[config.mk]
export PLATFORM = asap7
export DESIGN_NAME = pc_sequencer
export DESIGN_NICKNAME = d
export VERILOG_FILES = /design/src/rtl/pc_sequencer.sv
export SDC_FILE = /design/constraint.sdc
export NUM_CORES = 1
export LEC_CHECK = 0
export BUFFER_PORTS_ARGS = -buffer_cell BUFx2_ASAP7_75t_R
export CAP_MARGIN = 0
export CELL_PAD_IN_SITES_DETAIL_PLACEMENT = 1
export CELL_PAD_IN_SITES_GLOBAL_PLACEMENT = 2
export CORE_MARGIN = 1
export CORE_UTILIZATION = 36
export CORNER = BC
export DETAILED_ROUTE_END_ITERATION = 10
export GPL_TIMING_DRIVEN = 0
export PLACE_DENSITY_LB_ADDON = 0.1
export RECOVER_POWER = 100
export SLEW_MARGIN = 15
export SYNTH_ARGS = -nofsm -noshare
export SYNTH_HDL_FRONTEND = slang
export SYNTH_SLANG_ARGS = --single-unit
[constraint.sdc]
# times in ps, capacitances in fF
create_clock -name clk -period 250 [get_ports clk]
set_input_delay 12.5 -clock clk [delete_from_list [all_inputs] [get_ports clk]]
set_output_delay 12.5 -clock clk [all_outputs]
set_load 1 [all_outputs]
[src/rtl/pc_sequencer.sv]
// Program-counter sequencer: variable-length increment, signed relative branch with
// page-cross pulse, absolute jump, and an internal LIFO return stack for call/return.
module pc_sequencer #(
    parameter int unsigned          ADDR_W      = 16,
    parameter int unsigned          OFFS_W      = 8,
    parameter int unsigned          STACK_DEPTH = 4,
    parameter logic [ADDR_W-1:0]    RESET_ADDR  = '0
) (
    input  logic                               clk,
    input  logic                               rst,
    input  logic                               en,
    input  logic [2:0]                         op,
    input  logic [1:0]                         inc_len,
    input  logic [OFFS_W-1:0]                  branch_off,
    input  logic [ADDR_W-1:0]                  jump_addr,
    input  logic                               err_clr,
    output logic [ADDR_W-1:0]                  addr,
    output logic                               page_cross,
    output logic [$clog2(STACK_DEPTH+1)-1:0]   stk_count,
    output logic                               stk_full,
    output logic                               stk_empty,
    output logic                               stk_ovf,
    output logic                               stk_unf
);

    localparam int unsigned CNT_W = $clog2(STACK_DEPTH + 1);
    localparam int unsigned IDX_W = (STACK_DEPTH > 1) ? $clog2(STACK_DEPTH) : 1;

    typedef enum logic [2:0] {
        OP_HOLD   = 3'b000,
        OP_INC    = 3'b001,
        OP_BRANCH = 3'b010,
        OP_JUMP   = 3'b011,
        OP_CALL   = 3'b100,
        OP_RET    = 3'b101
    } op_e;

    logic [ADDR_W-1:0] addr_q,       addr_d;
    logic              page_cross_q, page_cross_d;
    logic [CNT_W-1:0]  stk_count_q,  stk_count_d;
    logic              stk_ovf_q,    stk_ovf_d;
    logic              stk_unf_q,    stk_unf_d;
    logic [ADDR_W-1:0] stack_q [STACK_DEPTH];
    logic [ADDR_W-1:0] stack_d [STACK_DEPTH];

    logic [ADDR_W-1:0] step_addr;
    logic [ADDR_W-1:0] branch_addr;
    logic [IDX_W-1:0]  push_idx;
    logic [IDX_W-1:0]  top_idx;
    logic              full_c;
    logic              empty_c;

    // Stack status decoded directly from the entry count.
    assign full_c    = (stk_count_q == CNT_W'(STACK_DEPTH));
    assign empty_c   = (stk_count_q == CNT_W'(0));
    assign push_idx  = IDX_W'(stk_count_q);
    assign top_idx   = IDX_W'(stk_count_q - CNT_W'(1));

    // Candidate addresses; arithmetic wraps modulo 2^ADDR_W.
    assign step_addr   = addr_q + ADDR_W'(inc_len);
    assign branch_addr = addr_q + ADDR_W'($signed(branch_off));

    // Next-state decode for PC, stack and sticky error flags.
    always_comb begin
        addr_d       = addr_q;
        page_cross_d = 1'b0;
        stk_count_d  = stk_count_q;
        stk_ovf_d    = stk_ovf_q & ~err_clr;
        stk_unf_d    = stk_unf_q & ~err_clr;
        stack_d      = stack_q;

        if (en) begin
            case (op_e'(op))
                OP_INC: begin
                    addr_d = step_addr;
                end
                OP_BRANCH: begin
                    addr_d       = branch_addr;
                    page_cross_d = (branch_addr[ADDR_W-1:8] != addr_q[ADDR_W-1:8]);
                end
                OP_JUMP: begin
                    addr_d = jump_addr;
                end
                OP_CALL: begin
                    addr_d = jump_addr;
                    if (full_c) begin
                        stk_ovf_d = 1'b1;
                    end else begin
                        stack_d[push_idx] = step_addr;
                        stk_count_d       = stk_count_q + CNT_W'(1);
                    end
                end
                OP_RET: begin
                    if (empty_c) begin
                        stk_unf_d = 1'b1;
                    end else begin
                        addr_d      = stack_q[top_idx];
                        stk_count_d = stk_count_q - CNT_W'(1);
                    end
                end
                default: begin
                    addr_d = addr_q;
                end
            endcase
        end
    end

    // Control state with asynchronous reset.
    always_ff @(posedge clk or posedge rst) begin
        if (rst) begin
            addr_q       <= RESET_ADDR;
            page_cross_q <= 1'b0;
            stk_count_q  <= '0;
            stk_ovf_q    <= 1'b0;
            stk_unf_q    <= 1'b0;
        end else begin
            addr_q       <= addr_d;
            page_cross_q <= page_cross_d;
            stk_count_q  <= stk_count_d;
            stk_ovf_q    <= stk_ovf_d;
            stk_unf_q    <= stk_unf_d;
        end
    end

    // Return-stack storage; contents are meaningless after reset so no reset is needed.
    always_ff @(posedge clk) begin
        stack_q <= stack_d;
    end

    assign addr       = addr_q;
    assign page_cross = page_cross_q;
    assign stk_count  = stk_count_q;
    assign stk_full   = full_c;
    assign stk_empty  = empty_c;
    assign stk_ovf    = stk_ovf_q;
    assign stk_unf    = stk_unf_q;

endmodule
==> results of run 1 <==
[cell usage in the layout (no fill, tap or decap), types with 3 or more instances in the layout]
cell and instances:
BUFx2 105, NAND2x1 71, AO21x1 68, DFFHQNx1 64, INVx1 61, OA21x2 52, XNOR2x2 31, NOR2x1 30
OA211x2 29, AND2x2 27, BUFx3 26, OR3x1 23, DFFASRHQNx1 22, TIEHIx1 22, AND3x1 19, OAI21x1 19
OR2x2 17, AO221x1 9, BUFx4 9, AND4x1 8, OR4x1 6, AOI21x1 6, AO222x2 5, AOI211x1 5
INVx2 4, NOR3x1 4, AO32x1 4, AOI22x1 4, XOR2x2 4, AO22x1 3, AND5x1 3, AO211x2 3
OA31x2 3, AND2x4 3
[cells in the mapped netlist, types with 3 or more instances]
| library cell | n |
|---|---|
| AO222x2 | 5 |
| OR3x1 | 23 |
| OA31x2 | 3 |
| XOR2x2 | 4 |
| AO22x1 | 4 |
| NOR3x1 | 4 |
| AND2x2 | 30 |
| AND5x1 | 3 |
| AOI211x1 | 5 |
| OA211x2 | 29 |
| AOI22x1 | 4 |
| OR4x1 | 6 |
| DFFHQNx1 | 64 |
| AOI21x1 | 6 |
| AND3x1 | 19 |
| INVx1 | 64 |
| NAND2x1 | 71 |
| BUFx3 | 4 |
| AO32x1 | 4 |
| AO221x1 | 9 |
| AO21x1 | 68 |
| AO211x2 | 3 |
| DFFASRHQNx1 | 22 |
| NOR2x1 | 30 |
| OAI21x1 | 19 |
| AND4x1 | 8 |
| BUFx2 | 41 |
| OR2x2 | 17 |
| OA21x2 | 52 |
| XNOR2x2 | 31 |
[sequential cells by signal, indices dropped and copies added (netlist names)]
name        flops
stk_count       3
stk_unf         1
addr           16
stk_ovf         1
stack_q        64
page_cross      1
[per-layer routing]
| layer | part of all wire | up-vias |
|---|---|---|
| M7 | 0 | - |
| M6 | 0 | 0 |
| M5 | 0.029 | 0 |
| M4 | 0.039 | 52 |
| M3 | 0.52 | 224 |
| M2 | 0.41 | 3729 |
| M1 | - | 2517 |
[through the flow]
step,std cells,area [um^2],worst slack (ps),TNS (ps)
floorplan,691,85.06,-37.12,-184.3
global placement,857,92.26,-62.02,-778.8
detailed placement,857,92.26,-62.42,-813.5
CTS,902,96.78,-22.98,-178.2
global route,906,97.09,-27.51,-287.7
finish,906,97.09,-21.90,-160.6
[final cells by class]
type,instances,area [um^2],share of cell area
multi-input combinational,471,50.67,0.5219
sequential,86,27.00,0.2781
timing repair buffer,88,6.911,0.07118
buffer,46,3.426,0.03529
tap,112,3.266,0.03364
inverter,65,2.901,0.02988
clock buffer,11,1.268,0.01307
tie,22,0.9623,0.009911
clock inverter,5,0.6853,0.007058
[worst max-delay path, cell delays in order, from the launching register on]
cell	delay (ps)
DFFASRHQNx1	50
INVx2	10
AND2x4	14
FAx1	16
OR4x2	38
BUFx3	19
OR3x1	24
BUFx3	15
AND2x2	19
AO222x2	31
AO21x1	16
OA21x2	16
[logic make-up after synthesis]
| group | after synthesis |
|---|---|
| other | 1 |
| AND/OR/NAND/NOR | 215 |
| flip-flops | 86 |
| buffers and inverters | 112 |
| adder cells (fa/ha/maj) | 3 |
| AO/OA/AOI/OAI | 217 |
| XOR/XNOR | 36 |
[path summary, 6_finish.rpt]
kind / to / cells past startpoint
worst max-delay path: addr[6] / 11
worst min-delay path: stk_unf / 3
worst max register to register: addr[6] / 11
worst min register to register: stack_q[46] / 2
max in group asynchronous: addr[14] / 3
min in group asynchronous: addr[13] / 3
[where the power goes]
part / switching [mW] / internal [mW]
clock: 0.205 / 0.138
combinational: 1.00 / 1.09
sequential: 0.174 / 0.929
total: 1.38 / 2.15
[timing repair]
action / in CTS / in global routing
resized for setup: 4 / 4
endpoints found under the setup margin: 50 / 31
setup buffers: 20 / 6
hold buffers: 10 / 0
endpoints found under the hold margin: 17 / 0
pin swaps: 22 / 28
==> impl_metrics.yaml, run 1 <==
outcome:
  status: "finished, violations left"
  violations: "setup timing"
grt:
  grt_pass1_wl_mm: 3.553
  track_usage: 0.09541
  grt.overflow.total: 0
  grt_use_m4: 0.01029
  use_m3: 0.2077
  grt.busiest_layer: "M2"
  grt_pass1_vias: 6325
  grt_max_degree: 23
  gr-usage-m2: 0.2170
logic_synthesis:
  synth-xor-area-share: 0.06890
  yosysWarnings: 1
  synth_adder_area_share: 0.006421
  yosysTopAreaCellShare: 0.2221
  synth_area_um2: 84.01
  synth_cells: 670
  ys.flop_type: "DFFHQNx1"
  yosysTopAreaCell: "DFFHQNx1"
  async_flop_share: 0.2558
  ys_seq_elements: 86
  synth_compound_area_frac: 0.2926
  synth_comb_area_leader: "compound AO/OA/AOI/OAI gates"
  synth_cell_types: 44
  synth_seq_area_share: 0.3214
  synthSimpleGateAreaFrac: 0.2329
  syn_avg_cell_area_um2: 0.1254
  netlist_top_cells_area: "DFFHQNx1, DFFASRHQNx1, NAND2x1"
floorplanning:
  die_area_um2: 298.5
  die_x_um: 17.28
  die_height_um: 17.28
  start_util: 0.3649
  rows: 56
  coreArea_um2: 230.2
  io_pins: 57
clock_tree:
  cts_tree: "done"
  clock_path_buffers: 2
  cts.htree.levels: 3
  cts_buffers: 9
  clock_latency_ps: 50
  path_clk_slew_ps: 23
  cts.sinks: 86
  cts_root_buf: "BUFx4"
power:
  power_density_nw_per_um2: 36410
  power_leakage_nw: 58.73
  p_total_mw: 3.535
  peakVddDrop_mv: 6.779
timing:
  clock.fmax_mhz: 3678
  finalWorstSetupSlack_ps: -21.90
  fin_crit_ps: 271.9
  setup_viol: 16
  rsz0062_at_grt: "yes"
  slew-limit-headroom: 0.5184
  clock_skew_ps: 4.237
  worst_pin_slew_ps: 154.1
  report.final.slew_viol_count: 0
  finalHoldViolations: 0
  fin_crit_sh: 1.088
  holdWs_ps: 1.928
detailed_routing:
  first_iter_violations: 133
  wl_per_cell_um: 2.599
  route.m4.wl_um: 93
  drt_pass1_iterations: 4
  vias_per_cell: 7.199
  wl_m3_mm: 1.221
  wl_mm: 2.355
  drc: 0
  wl_m2_um: 972
  vias: 6522
  ant_nets: 0
job:
  cap_violations: 0
setup_path:
  critPathArrivalTime_ps: 321
  worst_ep_required_time_ps: 299
  path_class: "reg -> reg"
  end_kind: "register"
  crit_fanout: 5
  startpoint: "addr[0]"
  startpoint_type: "register"
  r2r_setup_slack_ps: -22
  r2r_start: "addr[0]"
place:
  gp_congestion: 0.5589
  hpwlAfterDp_mm: 1.816
  io_buffers: 54
layout:
  n_antenna_cell: 0
  syn_to_final_growth_pct: 15.57
  fin_nets: 824
  fill_cells: 1506
  fin_util: 0.4217
  drive_gt1_frac: 0.4257
hold_path:
  worst_hold_path_type: "in -> reg"
  min_from: "op[2]"
(Power assumes the default switching activity.)
==> run 2: changes to the inputs <==
--- a/config.mk
+++ b/config.mk
@@ -14,6 +14,7 @@
 export CORNER = BC
 export DETAILED_ROUTE_END_ITERATION = 10
 export GPL_TIMING_DRIVEN = 0
+export MAX_ROUTING_LAYER = M5
 export PLACE_DENSITY_LB_ADDON = 0.1
 export RECOVER_POWER = 100
 export SLEW_MARGIN = 15
==> run 2 against run 1 <==
Effect of this change:
- the run still ends with setup timing unresolved
- die area unchanged
- clock-buffer cell count unchanged
- routed wire length about the same
- core utilization about the same
- highest routed layer unchanged
- largest cell class unchanged
- register-to-register slack about the same
- first-iteration DRC count down 14%
- critical endpoint unchanged
==> impl_metrics.yaml, run 2 (synthesis results as in run 1) <==
outcome:
  status: "finished, violations left"
  violations: "setup timing"
grt:
  grt.overflow.total: 0
  grt_pass1_vias: 6323
  grt.busiest_layer: "M2"
  use_m3: 0.2088
  grt_max_degree: 23
  track_usage: 0.1242
  grt_use_m4: 0.01055
  gr-usage-m2: 0.2159
  grt_pass1_wl_mm: 3.562
place:
  dp_worst_setup_slack_ps: -62.50
  hpwlAfterDp_mm: 1.816
  io_buffers: 54
  placed_cell_area_um2: 92.26
  gp_congestion: 0.6100
setup_path:
  end_kind: "register"
  crit_fanout: 5
  r2r_start: "addr[0]"
  path_class: "reg -> reg"
  endpoint: "addr[6]"
  slowest_delay_ps: 50
  r2r_cells: 11
  crit_chain: "INVx2 > AND2x4 > FAx1 > OR4x2 > BUFx3 > OR3x1 > BUFx3 > AND2x2 > AO222x2 > AO21x1 > OA21x2"
  cp.depth: 11
  critPathArrivalTime_ps: 320
  worst_ep_required_time_ps: 299
  r2r_setup_slack_ps: -21
  crit_path_frequent_cell: "BUFx3"
  critPathTopFamily: "simple AND/OR/NAND/NOR gates"
  startpoint_type: "register"
  cp.buffers_inverters: 3
  startpoint: "addr[0]"
  r2r_end: "addr[6]"
  slowest_stage: "DFFASRHQNx1"
timing:
  rsz0062_at_grt: "yes"
  finalHoldViolations: 0
  holdWs_ps: 2.913
  report.final.slew_viol_count: 0
  fin_crit_ps: 271.4
  setup_viol: 16
  slew-limit-headroom: 0.5109
  fin_crit_sh: 1.086
  worst_pin_slew_ps: 156.5
  clock.fmax_mhz: 3685
  finalWorstSetupSlack_ps: -21.39
  clock_skew_ps: 4.135
detailed_routing:
  vias_per_cell: 7.193
  wl_per_cell_um: 2.597
  vias: 6517
  drt_pass1_iterations: 4
  ant_nets: 0
  drc: 0
  first_iter_violations: 115
  wl_mm: 2.353
floorplanning:
  coreArea_um2: 230.2
  io_pins: 57
  start_util: 0.3649
  rows: 56
  die_x_um: 17.28
  die_area_um2: 298.5
  die_height_um: 17.28
layout:
  largest_register: "stack_q"
  largest_register_ffs: 64
  design_area_um2: 97.12
  drive_gt1_frac: 0.4257
  fin_util: 0.4218
  n_antenna_cell: 0
  final_cell_mix: "BUFx2, NAND2x1, AO21x1"
  fin_nets: 824
  final_common_cell: "BUFx2"
  syn_to_final_growth_pct: 15.60
clock_tree:
  cts_buffers: 9
  cts_tree: "done"
  clock_latency_ps: 50
  cts.htree.levels: 3
  cts.sinks: 86
  path_clk_slew_ps: 23
  cts_root_buf: "BUFx4"
  clock_path_buffers: 2
hold_path:
  worst_hold_path_type: "in -> reg"
power:
  peakVddDrop_mv: 6.799
  power_density_nw_per_um2: 36400
  power_leakage_nw: 58.78
job:
  cap_violations: 0
==> run 2: per-layer routing <==
layer,share of wire,up-vias,wire [um]
M4,0.035,60,83
M5,0.030,0,71
M7,0,-,0
M2,0.42,3715,978
M1,-,2516,-
M6,0,0,0
M3,0.52,226,1219
==> run 2: stage by stage <==
| stage | cells | power, mW | setup TNS (ps) |
|---|---|---|---|
| floorplan | 691 | 2.792 | -184.3 |
| global placement | 857 | 3.106 | -782.2 |
| detailed placement | 857 | 3.119 | -816.8 |
| CTS | 902 | 3.537 | -179.4 |
| global route | 906 | 3.665 | -286.7 |
| finish | 906 | 3.535 | -157.2 |
==> run 2: repair_timing <==
| item | CTS | global route |
|---|---|---|
| hold endpoints to repair | 17 | 0 |
| pin swaps | 22 | 28 |
| setup buffers | 20 | 6 |
| gates resized for setup | 4 | 5 |
| endpoints found under the setup margin | 51 | 32 |
| hold buffers | 10 | 0 |
==> run 2: worst min path at each step <==
stage | start | to | cells past startpoint
4_1_cts | op[2] | stk_ovf | 3
5_1_grt | inc_len[0] | stack_q[32] | 3
3_3_place_gp | err_clr | stk_ovf | 3
6_report | op[2] | stk_ovf | 3
2_1_floorplan | en | page_cross | 1
3_5_place_dp | err_clr | stk_ovf | 3
==> run 2: final cells by class <==
| cell class | count | area [um^2] |
|---|---|---|
| plain buffers | 46 | 3.455 |
| clock buffers | 11 | 1.268 |
| clock inverters | 5 | 0.6853 |
| fillers | 1505 | 133.1 |
| inverters | 65 | 2.901 |
| multi-input cells | 471 | 50.67 |
| flip-flops and latches | 86 | 27.00 |
| well taps | 112 | 3.266 |
| tie cells | 22 | 0.9623 |
| repair buffers | 88 | 6.911 |
==> run 2: report_power, final <==
part	switching, mW	internal [mW]	total, mW
combinational	1.00	1.09	2.09
clock	0.206	0.138	0.345
sequential	0.175	0.929	1.10
==> run 2: worst reg2reg max path, delay by kind of cell, from the launching register on <==
| family | cells | stage delay (ps) |
|---|---|---|
| AND/OR/NAND/NOR | 4 | 96 |
| adder cells (fa/ha/maj) | 1 | 16 |
| flip-flops | 1 | 50 |
| AO/OA/AOI/OAI | 3 | 65 |
| buffers and inverters | 3 | 45 |
